**config.mk**
```make
export PLATFORM = asap7
export DESIGN_NAME = answer_keypad_encoder
export DESIGN_NICKNAME = d
export VERILOG_FILES = /design/src/rtl/answer_keypad_encoder.sv
export SDC_FILE = /design/constraint.sdc
export NUM_CORES = 1
export LEC_CHECK = 0
export BUFFER_PORTS_ARGS = -buffer_cell BUFx2_ASAP7_75t_R
export CORE_ASPECT_RATIO = 1.4
export CORE_MARGIN = 1
export CORE_UTILIZATION = 35
export CORNER = TC
export DETAILED_ROUTE_END_ITERATION = 6
export PLACE_DENSITY_LB_ADDON = 0.1
export REMOVE_ABC_BUFFERS = 1
export SLEW_MARGIN = 20
export SYNTH_ARGS = -nofsm -noshare
export SYNTH_HDL_FRONTEND = slang
export SYNTH_SLANG_ARGS = --single-unit
export TNS_END_PERCENT = 100
```
**constraint.sdc**
```tcl
# times in ps, capacitances in fF
create_clock -name clk -period 845 [get_ports clk]
set_clock_uncertainty 15 [all_clocks]
set_input_delay 169 -clock clk [delete_from_list [all_inputs] [get_ports clk]]
set_output_delay 169 -clock clk [all_outputs]
set_load 2 [all_outputs]
```
**src/rtl/answer_keypad_encoder.sv**
```systemverilog
// rtl/answer_keypad_encoder.sv - 9-button answer pad: synchronise, debounce, one-hot pulse, key code, multi-press flag (optional KEYPAD_LAST_KEY_EN adds last_key)
module answer_keypad_encoder #(
   parameter int DEBOUNCE_CYCLES = 16,
   parameter int CNT_W           = 5
) (
   input  logic       clk,
   input  logic       rst_n,
   input  logic [8:0] btn,
   output logic [8:0] joy_out,
   output logic [3:0] key_code,
   output logic       multi_err,
`ifdef KEYPAD_LAST_KEY_EN
   output logic       busy,
   output logic [3:0] last_key
`else
   output logic       busy
`endif
);

   typedef enum logic [1:0] {
      IDLE         = 2'd0,
      DEBOUNCE     = 2'd1,
      FIRE         = 2'd2,
      WAIT_RELEASE = 2'd3
   } state_t;

   localparam logic [CNT_W-1:0] CNT_ZERO = '0;
   localparam logic [CNT_W-1:0] CNT_ONE  = CNT_W'(1);
   localparam logic [CNT_W-1:0] CNT_LAST = CNT_W'(DEBOUNCE_CYCLES - 1);

   logic [8:0]       sync1_q, sync2_q;
   logic [8:0]       s;
   state_t           state_q, state_d;
   logic [8:0]       pat_q, pat_d;
   logic [CNT_W-1:0] cnt_q, cnt_d;
   logic [8:0]       joy_q, joy_d;
   logic [3:0]       code_q, code_d;
   logic             err_q, err_d;
   logic             busy_q, busy_d;
   logic             pat_onehot;
   logic [3:0]       pat_code;

   assign s = sync2_q;

   // Two-stage synchroniser for the asynchronous button inputs
   always_ff @(posedge clk or negedge rst_n) begin
      if (!rst_n) begin
         sync1_q <= '0;
         sync2_q <= '0;
      end else begin
         sync1_q <= btn;
         sync2_q <= sync1_q;
      end
   end

   // State, pattern, counter and registered output flops
   always_ff @(posedge clk or negedge rst_n) begin
      if (!rst_n) begin
         state_q <= IDLE;
         pat_q   <= '0;
         cnt_q   <= '0;
         joy_q   <= '0;
         code_q  <= '0;
         err_q   <= 1'b0;
         busy_q  <= 1'b0;
      end else begin
         state_q <= state_d;
         pat_q   <= pat_d;
         cnt_q   <= cnt_d;
         joy_q   <= joy_d;
         code_q  <= code_d;
         err_q   <= err_d;
         busy_q  <= busy_d;
      end
   end

   // Next-state logic: debounce the press, fire once, then debounce the release
   always_comb begin
      state_d = state_q;
      pat_d   = pat_q;
      cnt_d   = cnt_q;
      unique case (state_q)
         IDLE: begin
            if (s != '0) begin
               pat_d   = s;
               cnt_d   = CNT_ONE;
               state_d = DEBOUNCE;
            end
         end
         DEBOUNCE: begin
            if (s == '0) begin
               cnt_d   = CNT_ZERO;
               state_d = IDLE;
            end else if (s != pat_q) begin
               pat_d = s;
               cnt_d = CNT_ONE;
            end else if (cnt_q == CNT_LAST) begin
               state_d = FIRE;
            end else begin
               cnt_d = cnt_q + CNT_ONE;
            end
         end
         FIRE: begin
            cnt_d   = CNT_ZERO;
            state_d = WAIT_RELEASE;
         end
         WAIT_RELEASE: begin
            if (s != '0) begin
               cnt_d = CNT_ZERO;
            end else if (cnt_q == CNT_LAST) begin
               state_d = IDLE;
            end else begin
               cnt_d = cnt_q + CNT_ONE;
            end
         end
         default: begin
            state_d = IDLE;
         end
      endcase
   end

   // Pattern classification: one-hot test and 1-based key number
   always_comb begin
      pat_onehot = (pat_d != '0) && ((pat_d & (pat_d - 9'd1)) == '0);
      pat_code   = 4'd0;
      for (int i = 0; i < 9; i++) begin
         if (pat_d[i]) begin
            pat_code = 4'(i + 1);
         end
      end
   end

   // Output decode from the upcoming state so outputs are registered yet aligned with FIRE
   always_comb begin
      joy_d  = '0;
      code_d = 4'd0;
      err_d  = 1'b0;
      busy_d = (state_d != IDLE);
      if (state_d == FIRE) begin
         if (pat_onehot) begin
            joy_d  = pat_d;
            code_d = pat_code;
         end else begin
            err_d = 1'b1;
         end
      end
   end

   assign joy_out   = joy_q;
   assign key_code  = code_q;
   assign multi_err = err_q;
   assign busy      = busy_q;

`ifdef KEYPAD_LAST_KEY_EN
   logic [3:0] last_key_q, last_key_d;

   // Hold the last legal answer for continuous display
   always_comb begin
      last_key_d = last_key_q;
      if ((state_d == FIRE) && pat_onehot) begin
         last_key_d = pat_code;
      end
   end

   // Last-key display register
   always_ff @(posedge clk or negedge rst_n) begin
      if (!rst_n) begin
         last_key_q <= 4'd0;
      end else begin
         last_key_q <= last_key_d;
      end
   end

   assign last_key = last_key_q;
`endif

endmodule
```
==> metrics, run 1 <==
outcome completed; HP Class register to register; Detailed Route WL around 500 um; Seq/Total Area, Yosys 0.5566; residual DRC count 0; Synth Instances 212; placer congestion estimate 0.5315; fraction of the mapped netlist area in adder cells 0; CP peak stage delay 112 ps; # port buffers 25; final setup fails 0; Post-DRT Antenna Nets 0; delay-heaviest family, CP simple AND/OR/NAND/NOR gates; DR vias/cell ~5.2; Die W between 10 and 15 um; Clock Pin Slew Worst Setup and Hold Paths around 25 ps; Worst EP arrival ~470 ps; M3 Use GR 0.1092; gr ovfl total 0; Final #Nets approximately 300; xor/xnor cell area share of the yosys netlist 0.05286; ys flop type DFFASRHQNx1; Leakage 24.76 nW; M4 Use GR 0.02338; DP Wirelength 397.4 um; crit-path max FO 14; total of warnings raised by yosys 1; Sum Neg Setup Slack 0 ps; Root Buffer BUFx4; Avg Cell Area, Syn between 0.15 and 0.2 um^2; Simple-Gate Fraction of Synth Area 0.1643; worst vdd ir between 0.7 and 0.8 mV; commonest cells after routing, fill and taps aside DFFASRHQNx1, TIEHIx1, INVx1; Cell Chain, Critical Path INVx4 > AO31x2 > AOI21x1 > INVx3 > OR4x1 > OAI21x1 > AND4x1 > AND4x1; fmax about 2.2 GHz; most used cell, CP AND4x1; critical path type register to register; area fraction in compound gates after synthesis 0.1429; first-pass GRT wire length slightly below 900 um; global-route usage over all layers 0.05106; Clock Latency Late Sink 58 ps; share of layout cells above drive strength 1 0.2334; main combinational cell family by area after synthesis simple AND/OR/NAND/NOR gates; Slew HR 0.3509; Die ar. around 140 um^2; Tmin final roughly 450 ps; Ports 26; max-slew violations 0; CP required a little under 900 ps; Final Hold Fails 0; minimum hold slack between 20 and 30 ps; Util after Layout 0.4311; floorplan core area between 90 and 100 um^2; critical path's slowest cell DFFASRHQNx1; CTS Buf Count 5; busiest layer in global routing M3; Routed WL per cell roughly 1.4 um; Crit path buffers/inverters 2; cts hold-fix bufs 0; RSZ-0062 raised after global routing no; CTS H-Tree Depth 2; post-CTS sizing 0; Period Utilization, post-route 0.5309; Inserted Diodes 0; CTS tree done; DR iter-0 viols 26; largest net degree at the start of global routing 50; standard-cell rows 42; crit path capture type register; Clock Path Buffers 2; Synth cell types 33; Critical Path Start Type register; PwrDens ~2600 nW/um^2; #FFs+latches synth between 40 and 50; post-CTS setup buffers 0; Area Overhead vs Synth 20.23%; actual slew at the worst max-slew pin roughly 210 ps; synthesized cell area ~33 um^2; Power, Total around 100 uW; Max-Cap Viols 0; vias in the first global route 1814; First-pass DRT Iterations 3; Initial Util 0.3586; clock sinks between 40 and 50; Die Ht roughly 14 um; M2 Usage GRT 0.09800; asr flop ratio synth 1.000; vias around 1900
==> report_power, final <==
part | total, mW | internal (mW) | leakage (nW) | switching, mW
clock | 0.0422 | 0.0218 | 1.28 | 0.0204
combinational | 0.0116 | 0.00441 | 15.3 | 0.00720
sequential | 0.0509 | 0.0492 | 8.15 | 0.00170
total | 0.105 | 0.0754 | 24.8 | 0.0293
==> registers in the layout, indices dropped and copies added, names as in the netlist <==
name,cells
joy_out,9
pat_q,9
s,9
sync1_q,9
cnt_q,5
key_code,4
state_q,2
busy,1
multi_err,1
==> worst paths after layout <==
| check | from | slack (ps) | endpoint | cells past startpoint |
|---|---|---|---|---|
| setup / recovery | state_q[1] | 396 | key_code[1] | 8 |
| hold / removal | sync1_q[0] | 30 | s[0] | 1 |
| setup reg to reg | state_q[1] | 396 | key_code[1] | 8 |
| hold reg to reg | sync1_q[0] | 30 | s[0] | 1 |
| max in group asynchronous | rst_n | 642 | joy_out[4] | 1 |
| min in group asynchronous | rst_n | 133 | cnt_q[4] | 1 |
==> logic make-up (layout without fill, tap and decap cells) <==
| family | count (synthesis) | after routing |
|---|---|---|
| AND/OR/NAND/NOR | 61 | 61 |
| XOR/XNOR | 11 | 11 |
| other | 1 | 49 |
| AO/OA/AOI/OAI | 38 | 38 |
| buffers and inverters | 52 | 79 |
| flip-flops | 49 | 49 |
==> cell type report <==
class	instances	area (um^2)
Timing Repair Buffer	25	1.823
Inverter	46	2.129
Clock buffer	8	0.9914
Tap cell	84	2.449
Multi-Input combinational cell	110	12.01
Sequential cell	49	18.57
Fill cell	497	52.95
Tie cell	49	2.143
==> worst reg2reg max path, stage by stage, from the launching register on <==
cell and delay [ps]:
DFFASRHQNx1 112, INVx4 38, AO31x2 41, AOI21x1 34, INVx3 17, OR4x1 47, OAI21x1 21, AND4x1 66
AND4x1 43
==> routing by layer <==
metal  part of all wire  wire length (um)
M2                 0.35               177
M5                0.027                14
M3                 0.54               276
M4                0.082                42
M6                    0                 0
M7                    0                 0
==> synth_stat cells (2+ instances only) <==
cell          n  area, um^2
DFFASRHQNx1  49       18.57
INVx1        41       1.793
AND3x1       19       1.662
NOR2x1       11      0.9623
OR3x1        11      0.9623
XOR2x2       10       1.604
AO21x1        9      0.7873
AOI21x1       9       1.050
NAND2x1       6      0.5249
OA211x2       5      0.5832
AND2x2        4      0.3499
AND4x1        4      0.4082
OR4x1         4      0.4082
INVx2         3      0.1750
OA21x2        3      0.3062
AO31x2        2      0.4666
BUFx2         2      0.1458
BUFx3         2      0.1750
BUFx6f        2      0.2916
OAI21x1       2      0.2333
OAI22x1       2      0.2916
==> stage by stage <==
step,area (um^2),worst slack (ps),instances
6_report,40.12,396.4,371
5_1_grt,40.12,378.2,371
4_1_cts,40.12,396.7,371
3_5_place_dp,39.13,396.9,363
3_3_place_gp,39.13,401.0,363
2_1_floorplan,34.86,428.3,254
No activity file was read; power rests on OpenSTA's default activity.
==> run 2, diff against run 1 <==
- ABC_AREA: unset -> 1
- clock period: 845 -> 417 ps (I/O delays scaled with it)
==> metrics, run 2 <==
Ports 26; floorplan core area 101.4 um^2; Cell Chain, Critical Path BUFx3 > NAND2x1 > NOR3x1 > AOI21x1 > OAI21x1 > NOR2x1 > NAND2x1 > OAI21x1 > NAND2x1 > NOR2x1 > NAND3x2 > BUFx3 > AOI21x1; most frequent cells after synthesis INVx1, DFFASRHQNx1, NOR2x1; Slew HR 0.3453; Synth top area share 0.5119; CTS tree done; fmax about 2.5 GHz; largest area contributor in the synthesized netlist DFFASRHQNx1; max-slew violations 0; CTS Buf Count 5; Area Overhead vs Synth 22.66%; Critical Path Start Type register; Crit path buffers/inverters 2; global-route usage over all layers 0.05167; Routed WL per cell between 1 and 1.5 um; # port buffers 25; Post-DRT Antenna Nets 0; post-CTS setup buffers 0; synthesized cell area around 36 um^2; post-CTS sizing 0; Die Ht about 14 um; area fraction in compound gates after synthesis 0.1426; area post-placement 43.68 um^2; outcome completed; RSZ-0062 raised after global routing no; largest net degree at the start of global routing 50; first-pass GRT wire length roughly 960 um; count leader, synth INVx1; delay-heaviest family, CP simple AND/OR/NAND/NOR gates; ys flop type DFFASRHQNx1; Root Buffer BUFx4; Worst EP arrival around 420 ps; vias in the first global route between 2000 and 2500; vias ~2100; critical path type register to register; share of layout cells above drive strength 1 0.2326; Initial Util 0.3580; commonest non-fill, non-tap cell in the layout INVx1; #FFs+latches synth a little under 50; asr flop ratio synth 1.000; commonest cells after routing, fill and taps aside INVx1, DFFASRHQNx1, TIEHIx1; Final Cell Area ~45 um^2; residual DRC count 0; Detailed Route WL 578 um; M2 WL between 150 and 200 um; CP required approximately 440 ps; Tmin final 394.2 ps; most used cell, CP NAND2x1; Clock Latency Late Sink ~58 ps; DP Wirelength roughly 480 um; M3 WL roughly 330 um; DR vias/cell around 5.0; Final #Nets 343; M4 wire len around 34 um; Synth cell types 32; Inserted Diodes 0; clock sinks 49; Avg Cell Area, Syn 0.1525 um^2; PwrDens ~4600 nW/um^2; HP Class input port to register; Leakage around 27 nW; main combinational cell family by area after synthesis simple AND/OR/NAND/NOR gates; critical path's slowest cell DFFASRHQNx1; Clock Pin Slew Worst Setup and Hold Paths roughly 25 ps; Max-Cap Viols 0; actual slew at the worst max-slew pin 209.5 ps; placer congestion estimate 0.5057; Seq/Total Area, Yosys 0.5119; fraction of the mapped netlist area in adder cells 0.003616; final setup fails 0; Period Utilization, post-route 0.9454; total of warnings raised by yosys 1; xor/xnor cell area share of the yosys netlist 0.02210; minimum hold slack 8.418 ps; worst vdd ir 2.039 mV; CP peak stage delay approximately 67 ps; Die W around 11 um; Simple-Gate Fraction of Synth Area 0.2270; largest cells by area after synthesis DFFASRHQNx1, INVx1, OAI21x1; Final WS setup ~23 ps; Synth Instances 238; pre-CTS setup slack about 17 ps; standard-cell rows 44; DR iter-0 viols 18; gr ovfl total 0; Sum Neg Setup Slack 0 ps; Final Hold Fails 0; Clock Path Buffers 2; crit path capture type register; crit-path max FO 7; CTS H-Tree Depth 2; Die ar. 149.0 um^2; First-pass DRT Iterations 2
run 2: cell types whose count changed in the layout (fill, tap and decap cells not counted), sizes merged, moves of 5 or more:
cell,before,now
AND3,19,3
BUF,33,49
NOR2,11,27
NAND2,6,21
OAI21,2,15
INV,46,58
NOR3,0,6
OA211,5,0
OR3,11,6
XOR2,10,5
run 2: final timing paths:
kind | startpoint | endpoint | slack (ps) | cells after the start
worst min register to register | sync1_q[4] | s[4] | 31 | 1
min in group asynchronous | rst_n | cnt_q[2] | 47 | 1
max in group asynchronous | rst_n | pat_q[5] | 296 | 1
worst max-delay path | s[6] | key_code[0] | 23 | 13
worst min-delay path | btn[4] | sync1_q[4] | 8 | 1
worst max register to register | s[6] | key_code[0] | 23 | 13
run 2: logic make-up (layout without fill, tap and decap cells):
| group | after synthesis | count (layout) |
|---|---|---|
| DFF | 49 | 49 |
| AOI/OAI and AO/OA | 45 | 46 |
| other | 1 | 49 |
| buffers and inverters | 63 | 107 |
| adders and majority gates | 1 | 1 |
| xor gates and xnor gates | 5 | 5 |
| and+or+nand+nor | 74 | 74 |
run 2: repair_timing:
action | CTS | global route
endpoints found under the hold margin | 0 | 0
endpoints found under the setup margin | 0 | 5
hold buffers | 0 | 0
run 2: routing by layer:
layer | up-vias | share of wire | GRT usage
M7 | - | 0 | 0
M6 | 0 | 0 | 0
M5 | 0 | 0.024 | 0.01844
M4 | 15 | 0.059 | 0.01888
M3 | 58 | 0.58 | 0.1164
M2 | 1154 | 0.34 | 0.09584
M1 | 871 | - | -
run 2: power breakdown:
group	internal [mW]	switching (mW)
Sequential	0.0997	0.00290
Clock	0.0319	0.0395
Combinational	0.0111	0.0206
run 2: worst reg2reg max path, stage delays in order (launching register included):
cell and delay (ps):
DFFASRHQNx1 67, BUFx3 30, NAND2x1 17, NOR3x1 21, AOI21x1 43, OAI21x1 28
NOR2x1 26, NAND2x1 15, OAI21x1 14, NAND2x1 13, NOR2x1 26, NAND3x2 21
BUFx3 30, AOI21x1 14
run 2: stage by stage:
stage,power (mW),util,cells
CTS,0.2093,0.4380,418
detailed placement,0.1375,0.4310,412
floorplan,0.1277,-,281
finish,0.2058,0.4392,419
global placement,0.1375,0.4310,412
global route,0.2148,0.4392,419
run 2: area by class of cell:
type                    instances  area, um^2
clock buffers                   6      0.7144
fillers                       567       56.85
inverters                      58       2.595
multi-input cells             126       14.46
flip-flops and latches         49       18.57
well taps                      88       2.566
tie cells                      49       2.143
repair buffers                 43       3.455
==> run 3, diff against run 2 <==
- REMOVE_ABC_BUFFERS: 1 -> unset
==> metrics, run 3 (synthesis gave the netlist of run 2 again) <==
outcome completed; Max-Cap Viols 0; R2R Path Start state_q[1]; floorplan core area ~100 um^2; # port buffers 25; commonest non-fill, non-tap cell in the layout INVx1; Root Buffer BUFx4; Die Ht around 14 um; Inserted Diodes 0; commonest cells after routing, fill and taps aside INVx1, DFFASRHQNx1, TIEHIx1; RSZ-0062 raised after global routing no; worst vdd ir 1.677 mV; Power, Total slightly above 200 uW; Cell Chain, Critical Path INVx4 > AOI21x1 > OAI21x1 > NOR2x1 > NAND2x1 > OAI21x1 > NAND2x1 > NOR2x1 > NAND3x2 > BUFx6f > NOR2x2; Area Overhead vs Synth 22.34%; pre-CTS setup slack 1.313 ps; Clock Pin Slew Worst Setup and Hold Paths approximately 25 ps; Worst EP arrival 431 ps; R2R cell count 11; residual DRC count 0; Critical Path Start Type register; clock sinks between 40 and 50; R2R Setup Slk roughly 21 ps; CTS Buf Count 5; PwrDens 4644 nW/um^2; Routed WL per cell 1.353 um; vias in the first global route between 2000 and 2500; standard-cell rows 44; Clock Latency Late Sink ~57 ps; Detailed Route WL about 560 um; DR iter-0 viols 17; hold path depth 1; Die ar. 149.0 um^2; fmax roughly 2.5 GHz; Util after Layout 0.4380; Final #Nets about 340; Final Cell Area 44.40 um^2; Sum Neg Setup Slack 0 ps; global-route usage over all layers 0.05096; first-pass GRT wire length approximately 950 um; gr ovfl total 0; crit-path max FO 12; largest net degree at the start of global routing 50; destination of the worst hold path sync1_q[6]; final non-filler cell total approximately 420; Period Utilization, post-route 0.9500; Worst Min Path Start btn[6]; HP Class input port to register; dpl cells about 410; actual slew at the worst max-slew pin 212.1 ps; Initial Util 0.3580; CTS tree done; Worst R2R End joy_out[1]; DP Wirelength ~450 um; Leakage around 27 nW; critical path's slowest cell DFFASRHQNx1; area post-placement roughly 43 um^2; CP peak stage delay around 97 ps; Clock Path Buffers 2; CTS H-Tree Depth 2; Tmin final 396.1 ps; Ports 26; First-pass DRT Iterations 3; max-slew violations 0; share of layout cells above drive strength 1 0.2280; crit path capture type register; DR vias/cell a little over 5; critical path type register to register; Final Hold Fails 0; Slew HR 0.3372; vias between 2000 and 2500; Final WS setup roughly 21 ps; final setup fails 0; placer congestion estimate 0.5083; Post-DRT Antenna Nets 0; CP required around 450 ps; minimum hold slack roughly 8.5 ps; Die W between 10 and 15 um
[run 3: worst max path at each step]
stage          slack [ps]     endpoint  startpoint  cells past startpoint
6_report               21   joy_out[1]  state_q[1]                     11
3_3_place_gp            8  key_code[0]        s[7]                     12
4_1_cts                 2  key_code[0]        s[7]                     12
3_5_place_dp            1  key_code[0]        s[7]                     12
2_1_floorplan          26  key_code[0]        s[2]                     13
5_1_grt                 1  key_code[2]  state_q[1]                     11
[run 3: area by class of cell]
type,count,area (um^2)
Inverter,58,2.595
Tap cell,88,2.566
Tie cell,49,2.143
Fill cell,536,56.96
Timing Repair Buffer,41,3.339
Clock buffer,6,0.7144
Sequential cell,49,18.57
Multi-Input combinational cell,126,14.46
[run 3: repair_timing]
item	CTS	global route
setup buffers	0	2
endpoints found under the setup margin	0	12
hold buffers	0	0
resized for setup	0	0
[run 3: power by group]
part	switching (mW)	internal (mW)
sequential	0.00301	0.0997
combinational	0.0205	0.0112
clock	0.0398	0.0319
total	0.0633	0.143
[run 3: worst max-delay path: cells and delay by family (launching register included)]
kind / cells / cell delay [ps]
flops: 1 / 97
compound gates: 3 / 82
simple gates: 6 / 117
buf+inv: 2 / 69
[run 3: per-layer routing]
metal,global-route usage,wire length (um),up-vias
M1,-,-,867
M2,0.09591,189,1172
M3,0.1135,321,61
M4,0.01752,33,18
M5,0.01956,19,0
M6,0,0,0
M7,0,0,-
